File: src/rtl/vpu_wb_addr_gen.sv
// ---------------------------------------------------------------------------
// vpu_wb_addr_gen
//   Write-back address generator for the 24 VPU message memories (one per
//   column lane). Counts valid beats leaving the VPU pipeline and produces a
//   registered common write strobe plus one write address per lane. Lane k
//   writes beat b of a pass to (ROW_START_k + b) mod 2^ADDR_WIDTH, i.e. the
//   same diagonal the read side used, so results return to their source slots.
//   A pass is DEPTH beats; done pulses together with the final write.
//
// Ports
//   clk            in   clock
//   rst_n          in   asynchronous reset, active low
//   en             in   global enable; low stalls everything
//   start          in   one-cycle pulse: arm (or restart) a pass
//   vpu_out_valid  in   VPU output beat valid this cycle
//   wr_en          out  write strobe to all 24 lane memories
//   wr_addr        out  lane k address in bits [k*ADDR_WIDTH +: ADDR_WIDTH]
//   busy           out  pass in progress (state RUN)
//   done           out  one-cycle pulse on the final write of a pass
//   err_overrun    out  sticky: a valid beat arrived while not in RUN
//   dbg_state      out  current FSM state (0 = IDLE, 1 = RUN)
//
// Handshake: vpu_out_valid has no ready; a beat is accepted exactly when it is
// sampled with en=1, start=0 and the FSM in RUN. Its write appears on wr_en /
// wr_addr on the following cycle. Any other valid beat is dropped.
// ---------------------------------------------------------------------------
module vpu_wb_addr_gen #(
    parameter int ADDR_WIDTH = 8,
    parameter int DEPTH      = 256
) (
    input  logic                       clk,
    input  logic                       rst_n,
    input  logic                       en,
    input  logic                       start,
    input  logic                       vpu_out_valid,
    output logic                       wr_en,
    output logic [24*ADDR_WIDTH-1:0]   wr_addr,
    output logic                       busy,
    output logic                       done,
    output logic                       err_overrun,
    output logic                       dbg_state
);

    localparam int LANES = 24;
    localparam int CNT_W = $clog2(DEPTH + 1);

    localparam int ROW_START [LANES] = '{
        9, 72, 177, 47, 198, 97, 94, 212, 30, 247, 10, 189,
        126, 18, 84, 57, 70, 36, 101, 42, 246, 35, 12, 106
    };

    typedef enum logic {
        ST_IDLE = 1'b0,
        ST_RUN  = 1'b1
    } state_t;

    state_t                  state_q, state_d;
    logic [CNT_W-1:0]        beat_cnt_q, beat_cnt_d;
    logic [ADDR_WIDTH-1:0]   ptr_q [LANES];
    logic [ADDR_WIDTH-1:0]   ptr_d [LANES];
    logic [ADDR_WIDTH-1:0]   wr_addr_q [LANES];
    logic [ADDR_WIDTH-1:0]   wr_addr_d [LANES];
    logic                    wr_en_q, wr_en_d;
    logic                    done_q, done_d;
    logic                    busy_q, busy_d;
    logic                    err_q, err_d;

    logic                    last_beat;

    assign last_beat = (beat_cnt_q == CNT_W'(DEPTH - 1));

    // Next-state and output logic.
    always_comb begin
        state_d    = state_q;
        beat_cnt_d = beat_cnt_q;
        ptr_d      = ptr_q;
        wr_addr_d  = wr_addr_q;
        wr_en_d    = 1'b0;
        done_d     = 1'b0;
        err_d      = err_q;

        if (en) begin
            // start wins over a coincident valid in both states: the beat is
            // dropped and the pass re-arms from its first beat.
            if (start) begin
                state_d    = ST_RUN;
                beat_cnt_d = '0;
                err_d      = 1'b0;
                for (int k = 0; k < LANES; k++) begin
                    ptr_d[k] = ADDR_WIDTH'(ROW_START[k]);
                end
            end else if (vpu_out_valid) begin
                case (state_q)
                    ST_IDLE: begin
                        err_d = 1'b1;
                    end
                    ST_RUN: begin
                        wr_en_d   = 1'b1;
                        wr_addr_d = ptr_q;
                        if (last_beat) begin
                            // Final beat: reload pointers so the next pass
                            // starts on the diagonal again.
                            done_d     = 1'b1;
                            state_d    = ST_IDLE;
                            beat_cnt_d = '0;
                            for (int k = 0; k < LANES; k++) begin
                                ptr_d[k] = ADDR_WIDTH'(ROW_START[k]);
                            end
                        end else begin
                            beat_cnt_d = beat_cnt_q + CNT_W'(1);
                            for (int k = 0; k < LANES; k++) begin
                                ptr_d[k] = ptr_q[k] + ADDR_WIDTH'(1);
                            end
                        end
                    end
                    default: begin
                        state_d = ST_IDLE;
                    end
                endcase
            end
        end

        busy_d = (state_d == ST_RUN);
    end

    always_ff @(posedge clk or negedge rst_n) begin
        if (!rst_n) begin
            state_q    <= ST_IDLE;
            beat_cnt_q <= '0;
            wr_en_q    <= 1'b0;
            done_q     <= 1'b0;
            busy_q     <= 1'b0;
            err_q      <= 1'b0;
            for (int k = 0; k < LANES; k++) begin
                ptr_q[k]     <= ADDR_WIDTH'(ROW_START[k]);
                wr_addr_q[k] <= ADDR_WIDTH'(ROW_START[k]);
            end
        end else begin
            state_q    <= state_d;
            beat_cnt_q <= beat_cnt_d;
            wr_en_q    <= wr_en_d;
            done_q     <= done_d;
            busy_q     <= busy_d;
            err_q      <= err_d;
            ptr_q      <= ptr_d;
            wr_addr_q  <= wr_addr_d;
        end
    end

    for (genvar g = 0; g < LANES; g++) begin : g_lane_out
        assign wr_addr[g*ADDR_WIDTH +: ADDR_WIDTH] = wr_addr_q[g];
    end

    assign wr_en       = wr_en_q;
    assign done        = done_q;
    assign busy        = busy_q;
    assign err_overrun = err_q;
    assign dbg_state   = state_q;

endmodule

File: config.mk
export PLATFORM = ihp-sg13g2
export DESIGN_NAME = vpu_wb_addr_gen
export DESIGN_NICKNAME = d
export VERILOG_FILES = /design/src/rtl/vpu_wb_addr_gen.sv
export SDC_FILE = /design/constraint.sdc
export NUM_CORES = 1
export LEC_CHECK = 0
export BUFFER_PORTS_ARGS = -buffer_cell sg13g2_buf_4
export CORE_MARGIN = 22
export CORE_UTILIZATION = 30
export CTS_CLUSTER_SIZE = 5
export DETAILED_ROUTE_END_ITERATION = 7
export HOLD_SLACK_MARGIN = 0.02
export MAX_ROUTING_LAYER = Metal4
export PLACE_DENSITY = 0.53
export SETUP_SLACK_MARGIN = 0.4
export SLEW_MARGIN = 5
export SYNTH_ARGS = -nofsm -noshare
export SYNTH_HDL_FRONTEND = slang
export SYNTH_SLANG_ARGS = --single-unit
File: constraint.sdc
create_clock -name clk -period 1.5 [get_ports clk]
set_input_delay 0.375 -clock clk [delete_from_list [all_inputs] [get_ports clk]]
set_output_delay 0.375 -clock clk [all_outputs]
set_load 0.01 [all_outputs]
# After elaboration in Yosys (flattened, before gate mapping)
# Index checks and enable logic that the tools add are counted.
# word_totals
output_inout_bits,197
ff_bits,397
elab_cells,112
# classes
bitwise,1
eq_ne,2
n_mux,25
n_reduce_logical,6
add_sub_neg,25
# ops
op,count
$mux 192,4
$add 8x1->8 const B,24
$mux 9,4
$mux 1,17
$add 9x1->9 const B,1
$eq 9x8->1 const B,1
$reduce_and 3->1,2
$reduce_and 4->1,1
$reduce_bool 2->1,2
$ne 2x2->1 const B,1
$reduce_and 2->1,1
$not 1->1,1

# Logic depth before layout (Yosys ltp)
# Gate-level depths: netlist (run 1).
# logic_depth
word_depth,6
ltp_mapped,11
mapped_depth_nobuf,5

# Worst setup path after synthesis (run 1)
# No wires, ideal clock.
# synth_timing
kind,input-to-reg
start,input start
end,register ptr_q[139] (netlist bit)
cell_stages,11
arrival_time_ns,1.192
setup_slack_ns,0.181
n_path_buf,6
cell_sequence,buf_8 -> nand2b_1 -> buf_4 -> or2_1 -> buf_8 -> inv_4 -> buf_16 -> buf_8 -> buf_8 -> nand3b_1 -> a22oi_1
# synth_between
elab_chain_len,2
elab_cells_between_ends,4
classes_between,mux (1); reduce/logical (3)
# synth_rtl
element,line,rtl
"start, declared",34,"input logic start,"
$reduce_bool 2->1 (no line),--,
$reduce_and 3->1 (no line),--,
"end signal, assigned by index",135,ptr_q[k] <= ADDR_WIDTH'(ROW_START[k]);
"end signal, assigned",145,ptr_q <= ptr_d;
"end, declared",59,logic [ADDR_WIDTH-1:0] ptr_q [LANES];
# Parallel ways exist; a longest one is shown, timed or not.
# A chain may end at the register's enable or synchronous reset.

# Final worst setup path (run 1)
# layout_timing
start,register beat_cnt_q[1]
end,register ptr_q[67] (netlist bit)
# layout_between
elab_chain_len,5
# layout_rtl
element,line,rtl
"start, declared",58,"logic [CNT_W-1:0] beat_cnt_q, beat_cnt_d;"
"start signal, assigned",140,beat_cnt_q <= beat_cnt_d;
$eq 9x8->1,70,assign last_beat = (beat_cnt_q == CNT_W'(DEPTH - 1));
$mux 192,100,if (last_beat) begin
$mux 192,93,case (state_q)
$mux 192,92,end else if (vpu_out_valid) begin
$mux 192,85,if (start) begin
# Every way passes these cells. The select of a mux whose other input is x is not followed.

==> results of run 1 <==
cell families after synthesis:
| kind of cell | count (synthesis) |
|---|---|
| and+or+nand+nor | 755 |
| buffers and inverters | 425 |
| DFF | 397 |
| AOI/OAI and AO/OA | 299 |
| muxes | 82 |
| xor gates and xnor gates | 27 |
timing repair:
action / CTS / global route
pin swaps: 47 / 59
endpoints found under the setup margin: 457 / 445
endpoints found under the hold margin: 0 / 0
gates resized for setup: 246 / 392
setup buffers: 50 / 146
cells in the mapped netlist, types with 20 or more instances:
master / count
dfrbpq_1: 397
nand2_1: 260
o21ai_1: 207
buf_1: 149
inv_1: 130
nand3_1: 120
nand4_1: 97
mux2_1: 82
buf_2: 72
or4_1: 64
or3_1: 49
buf_4: 41
a21oi_1: 35
nor2_1: 34
nand3b_1: 31
buf_8: 30
nand2b_1: 27
a21o_1: 24
nor2b_1: 23
a221oi_1: 22
xnor2_1: 20
worst paths after layout:
check	endpoint	slack (ns)	depth (start not counted)
min in group asynchronous	ptr_q[120]	0.32	1
max in group asynchronous	wr_addr[15]	0.63	4
min	wr_addr[84]	0.29	2
max	ptr_q[67]	0.21	10
min reg2reg	wr_addr[84]	0.29	2
max reg2reg	ptr_q[67]	0.21	10
sequential cells by signal, indices dropped and copies added (netlist names):
register and flops:
wr_en 1, done 1, busy 1, err_overrun 1
ptr_q 192, beat_cnt_q 9, wr_addr 192
layout make-up:
class | instances | area (µm²)
clock buffer | 98 | 4420
fill | 6756 | 66700
inverter | 131 | 889
multi-input combinational | 1163 | 12300
sequential | 397 | 19600
timing repair buffer | 727 | 12600
worst max-delay path, stage by stage, from the launching register on:
cell	delay, ns
dfrbpq_2	0.20
buf_1	0.08
nand4_1	0.14
nor3_2	0.15
buf_8	0.12
buf_8	0.07
buf_16	0.06
buf_16	0.08
buf_16	0.07
or3_1	0.09
nand3_1	0.08
metal layers:
metal | track usage, % | wire (µm) | vias to the layer above
Metal1 | - | - | 8142
Metal2 | 16.1 | 42200 | 7134
Metal3 | 11.6 | 36400 | 253
Metal4 | 0.0226 | 1350 | 0
Metal5 | - | 0 | -
power by group:
part | switching [mW] | internal (mW) | total [mW]
Sequential | 0.548 | 15.7 | 16.3
Clock | 3.88 | 9.41 | 13.3
Combinational | 1.39 | 1.97 | 3.37
==> impl_metrics.yaml, run 1 <==
logic_synthesis:
  post-synth-top-area-cell: "dfrbpq_1"
  ys_seq_area_share_pct: 55.1
  syn_avg_cell_area_um2: 17.8
  ys_types: 34
  synth_area_leaders: "dfrbpq_1, nand2_1, o21ai_1, mux2_1, nand3_1"
  synth_mux_area_share_pct: 4.21
  synth_compound_gate_area_share_pct: 8.33
  synth_top_area_share_pct: 55.1
  ys_warn_count: 1
  syn_nets: 1990
  synthCells: 1985
  synth-simple-area-share_pct: 20.4
  synth_seq_cells: 397
  synth_comb_area_leader: "simple AND/OR/NAND/NOR gates"
  synth_xor_xnor_area_share_pct: 1.11
  ys.flop_type: "dfrbpq_1"
  syn_area_um2: 35300
floorplanning:
  n_tap_cell: 0
  core_area_um2: 117000
  placementRows: 90
  io_pins: 202
  die_area_um2: 150000
  start_util_pct: 30.3
  dieWidth_um: 387
  die_h_um: 387
timing:
  slew_headroom_pct: 87.4
  tightest_slew_ns: 0.317
  worst_slack_ns: 0.214
  skew_ns: 0.0374
  maxSlewViolCount: 0
  rsz0062_at_grt: "yes"
  period_share_pct: 85.7
  fmax_mhz: 778
  hold_ws_ns: 0.290
  finalHoldViolations: 0
  setup_tns_ns: 0
  drv_fanout: 1
  period_minus_slack_ns: 1.29
  setup_viol: 0
layout:
  fin_util_pct: 42.8
  stdcell_count: 2516
  area_growth_pct: 41.3
  nets: 2522
  finish.instance_area_um2: 49900
  final_common_cell: "dfrbpq_1"
  mostFrequentLayoutCells: "dfrbpq_1, buf_1, buf_8"
  antennaDiodeCount: 0
  drive_gt1_share_pct: 31.9
power_and_ir_drop:
  leakage_nw: 4680
  ir_worst_vdd_uv: 16300
  total_power_mw: 32.9
  powerDensity_nw_per_um2: 660
clock_tree:
  cts_tree: "built"
  cts_buffers: 97
  clk_latency_ns: 0.36
  clockBufferDepth: 3
  clk_pin_slew_worst_paths_ns: 0.02
  cts_sinks: 397
  hold_buffers: 0
  cts_root_buf: "buf_16"
  htree_num_levels: 4
outcome:
  violations: "fanout limit"
  outcome: "finished with violations"
setup_path:
  reg2reg_from: "beat_cnt_q[1]"
  cp-start-kind: "flop"
  critPathCaptureType: "flop"
  crit_type: "flop to flop"
  worstPathArrival_ns: 1.50
  crit_start: "beat_cnt_q[1]"
  worstPathMaxFanout: 7
  worstPathRequired_ns: 1.71
global_routing:
  grt_pass1_vias: 15870
  overflow: 0
  grt_usage_pct: 9.41
  grt_pass1_wl_mm: 118
  antenna_found_initial: 0
  grt_max_degree: 17
detailed_routing:
  postRouteAntennaNets: 0
  wl_per_cell_um: 31.8
  drcViolationCount: 0
  drt_iter0_drc: 714
  drt_wl_total_mm: 80.0
  num_vias: 15529
  first_pass_iters: 5
  via_per_inst: 6.17
placement:
  io_buffer_count: 201
  hpwlAfterDp_mm: 58.5
  gp_congestion: 0.624
  dp_cells: 2222
  post-place-ws_ns: -0.0932
  placed_area_um2: 39000
run:
  max-cap-violations: 0
hold_path:
  holdCritPathClass: "flop to flop"
  hold_path_startpoint: "wr_addr[84]"
(Power assumes the default switching activity.)
==> inputs of run 2 (changes only) <==
--- a/config.mk
+++ b/config.mk
@@ -10,6 +10,7 @@
 export CORE_UTILIZATION = 30
 export CTS_CLUSTER_SIZE = 5
 export DETAILED_ROUTE_END_ITERATION = 7
+export GPL_TIMING_DRIVEN = 0
 export HOLD_SLACK_MARGIN = 0.02
 export MAX_ROUTING_LAYER = Metal4
 export PLACE_DENSITY = 0.53
==> run 2 against run 1 <==
Maximum frequency is 21% lower. The run ends with fanout limit, setup timing unresolved. Setup slack worse by 0.33 ns. Largest power group unchanged. Sequential power is essentially flat. Count of clock-buffer cells in the layout is the same. Clock power about the same. Highest routed layer unchanged. Sequential cell count unchanged. Critical path type unchanged. Die area unchanged. Hold slack got worse by 0.0044 ns. Largest cell class unchanged.
==> impl_metrics.yaml, run 2 (same netlist as run 1, synthesis figures left out) <==
setup_path:
  worstPathArrival_ns: 1.83
  reg2reg_from: "busy"
  reg2reg_slack_ns: -0.12
  critPathCaptureType: "flop"
  worstRegToRegCells: 17
  r2r_end: "ptr_q[51]"
  crit_start: "busy"
  worstPathRequired_ns: 1.71
  cp-start-kind: "flop"
  crit_type: "flop to flop"
  worstPathMaxFanout: 8
placement:
  gp_congestion: 0.624
  io_buffer_count: 199
  hpwlAfterDp_mm: 80.7
  post-place-ws_ns: -1.63
outcome:
  outcome: "finished with violations"
  violations: "fanout limit, setup timing"
hold_path:
  whs_path_depth: 2
  whs_endpoint: "wr_addr[184]"
  hold_path_startpoint: "wr_addr[184]"
  holdCritPathClass: "flop to flop"
floorplanning:
  die_area_um2: 150000
  placementRows: 90
  start_util_pct: 30.3
  core_area_um2: 117000
  n_tap_cell: 0
  dieWidth_um: 387
  die_h_um: 387
  io_pins: 202
timing:
  maxSlewViolCount: 0
  setup_viol: 76
  finalHoldViolations: 0
  tightest_slew_ns: 0.360
  period_share_pct: 108
  worst_slack_ns: -0.120
  rsz0062_at_grt: "yes"
  slew_headroom_pct: 85.6
  period_minus_slack_ns: 1.62
  fmax_mhz: 617
  drv_fanout: 1
  skew_ns: 0.0165
global_routing:
  grt_usage_pct: 12.7
  grt_pass1_vias: 17275
  grt_max_degree: 17
  antenna_found_initial: 0
  grt_pass1_wl_mm: 149
  overflow: 0
power_and_ir_drop:
  total_power_mw: 33.8
  leakage_nw: 4500
  powerDensity_nw_per_um2: 615
  ir_worst_vdd_uv: 17400
detailed_routing:
  wl_per_cell_um: 40.8
  via_per_inst: 6.41
  num_vias: 17367
  postRouteAntennaNets: 0
  first_pass_iters: 5
  drcViolationCount: 0
  drt_iter0_drc: 1021
  drt_wl_total_mm: 110
layout:
  mostFrequentLayoutCells: "dfrbpq_1, buf_1, buf_16"
  area_growth_pct: 55.6
  drive_gt1_share_pct: 36.5
  antennaDiodeCount: 0
  final_common_cell: "dfrbpq_1"
  nets: 2714
  fillers: 6418
clock_tree:
  clockBufferDepth: 3
  hold_buffers: 0
  cts_root_buf: "buf_16"
  clk_pin_slew_worst_paths_ns: 0.02
  cts_sinks: 397
  cts_buffers: 97
  htree_num_levels: 4
  clk_latency_ns: 0.34
  cts_tree: "built"
run:
  max-cap-violations: 0
[run 2: where the power goes]
group / switching [mW] / internal [mW]
clock network: 3.95 / 9.41
logic: 1.96 / 2.43
registers: 0.327 / 15.7
[run 2: area by class of cell]
class                      count  area (µm²)  area share [%]
buffer                       294        5030            9.16
clock buffer                  98        4420            8.05
inverter                     131         876            1.60
multi-input combinational   1163       12500            22.8
sequential                   397       19600            35.7
timing repair buffer         625       12500            22.7
[run 2: worst max-delay path by stage]
stage	depth (start not counted)	slack [ns]	end
6_report	17	-0.12	ptr_q[51]
5_1_grt	15	-0.12	ptr_q[115]
4_1_cts	15	-0.02	ptr_q[116]
3_5_place_dp	15	-1.63	ptr_q[81]
3_3_place_gp	1	-1.84	wr_addr[144]
2_1_floorplan	11	0.19	ptr_q[160]
[run 2: through the flow]
step | area, µm² | instances | hold WS [ns] | setup TNS, ns | util, %
4_1_cts | 49800 | 2555 | 0.213 | -0.0479 | 42.7
6_report | 54900 | 2708 | 0.286 | -2.96 | 47.1
2_1_floorplan | 36100 | 1985 | 0.262 | 0 | -
5_1_grt | 54900 | 2708 | 0.239 | -5.29 | 47.1
3_5_place_dp | 40300 | 2365 | 0.279 | -363.28 | 34.5
3_3_place_gp | 38900 | 2184 | 0.279 | -671.02 | 33.4
[run 2: per-layer routing]
metal	wire [µm]	track usage, %	vias up
Metal5	0	-	-
Metal4	5660	0.711	0
Metal3	50000	15.4	575
Metal2	54700	21.2	8295
Metal1	-	-	8497
[run 2: timing repair]
action / 4_1_cts / 5_1_grt
setup endpoints to repair: 661 / 643
gates resized for setup: 524 / 532
setup buffers: 92 / 153
pin swaps: 59 / 71
hold endpoints to repair: 0 / 0
[run 2: worst max-delay path: stages (launching register included)]
cell	delay, ns
dfrbpq_2	0.19
buf_8	0.07
nand2b_1	0.08
buf_8	0.10
or2_1	0.12
buf_8	0.09
buf_16	0.07
inv_8	0.02
buf_16	0.06
buf_16	0.07
nand2_2	0.05
buf_8	0.08
buf_16	0.08
buf_2	0.10
buf_16	0.08
buf_16	0.07
buf_16	0.07
o21ai_1	0.08
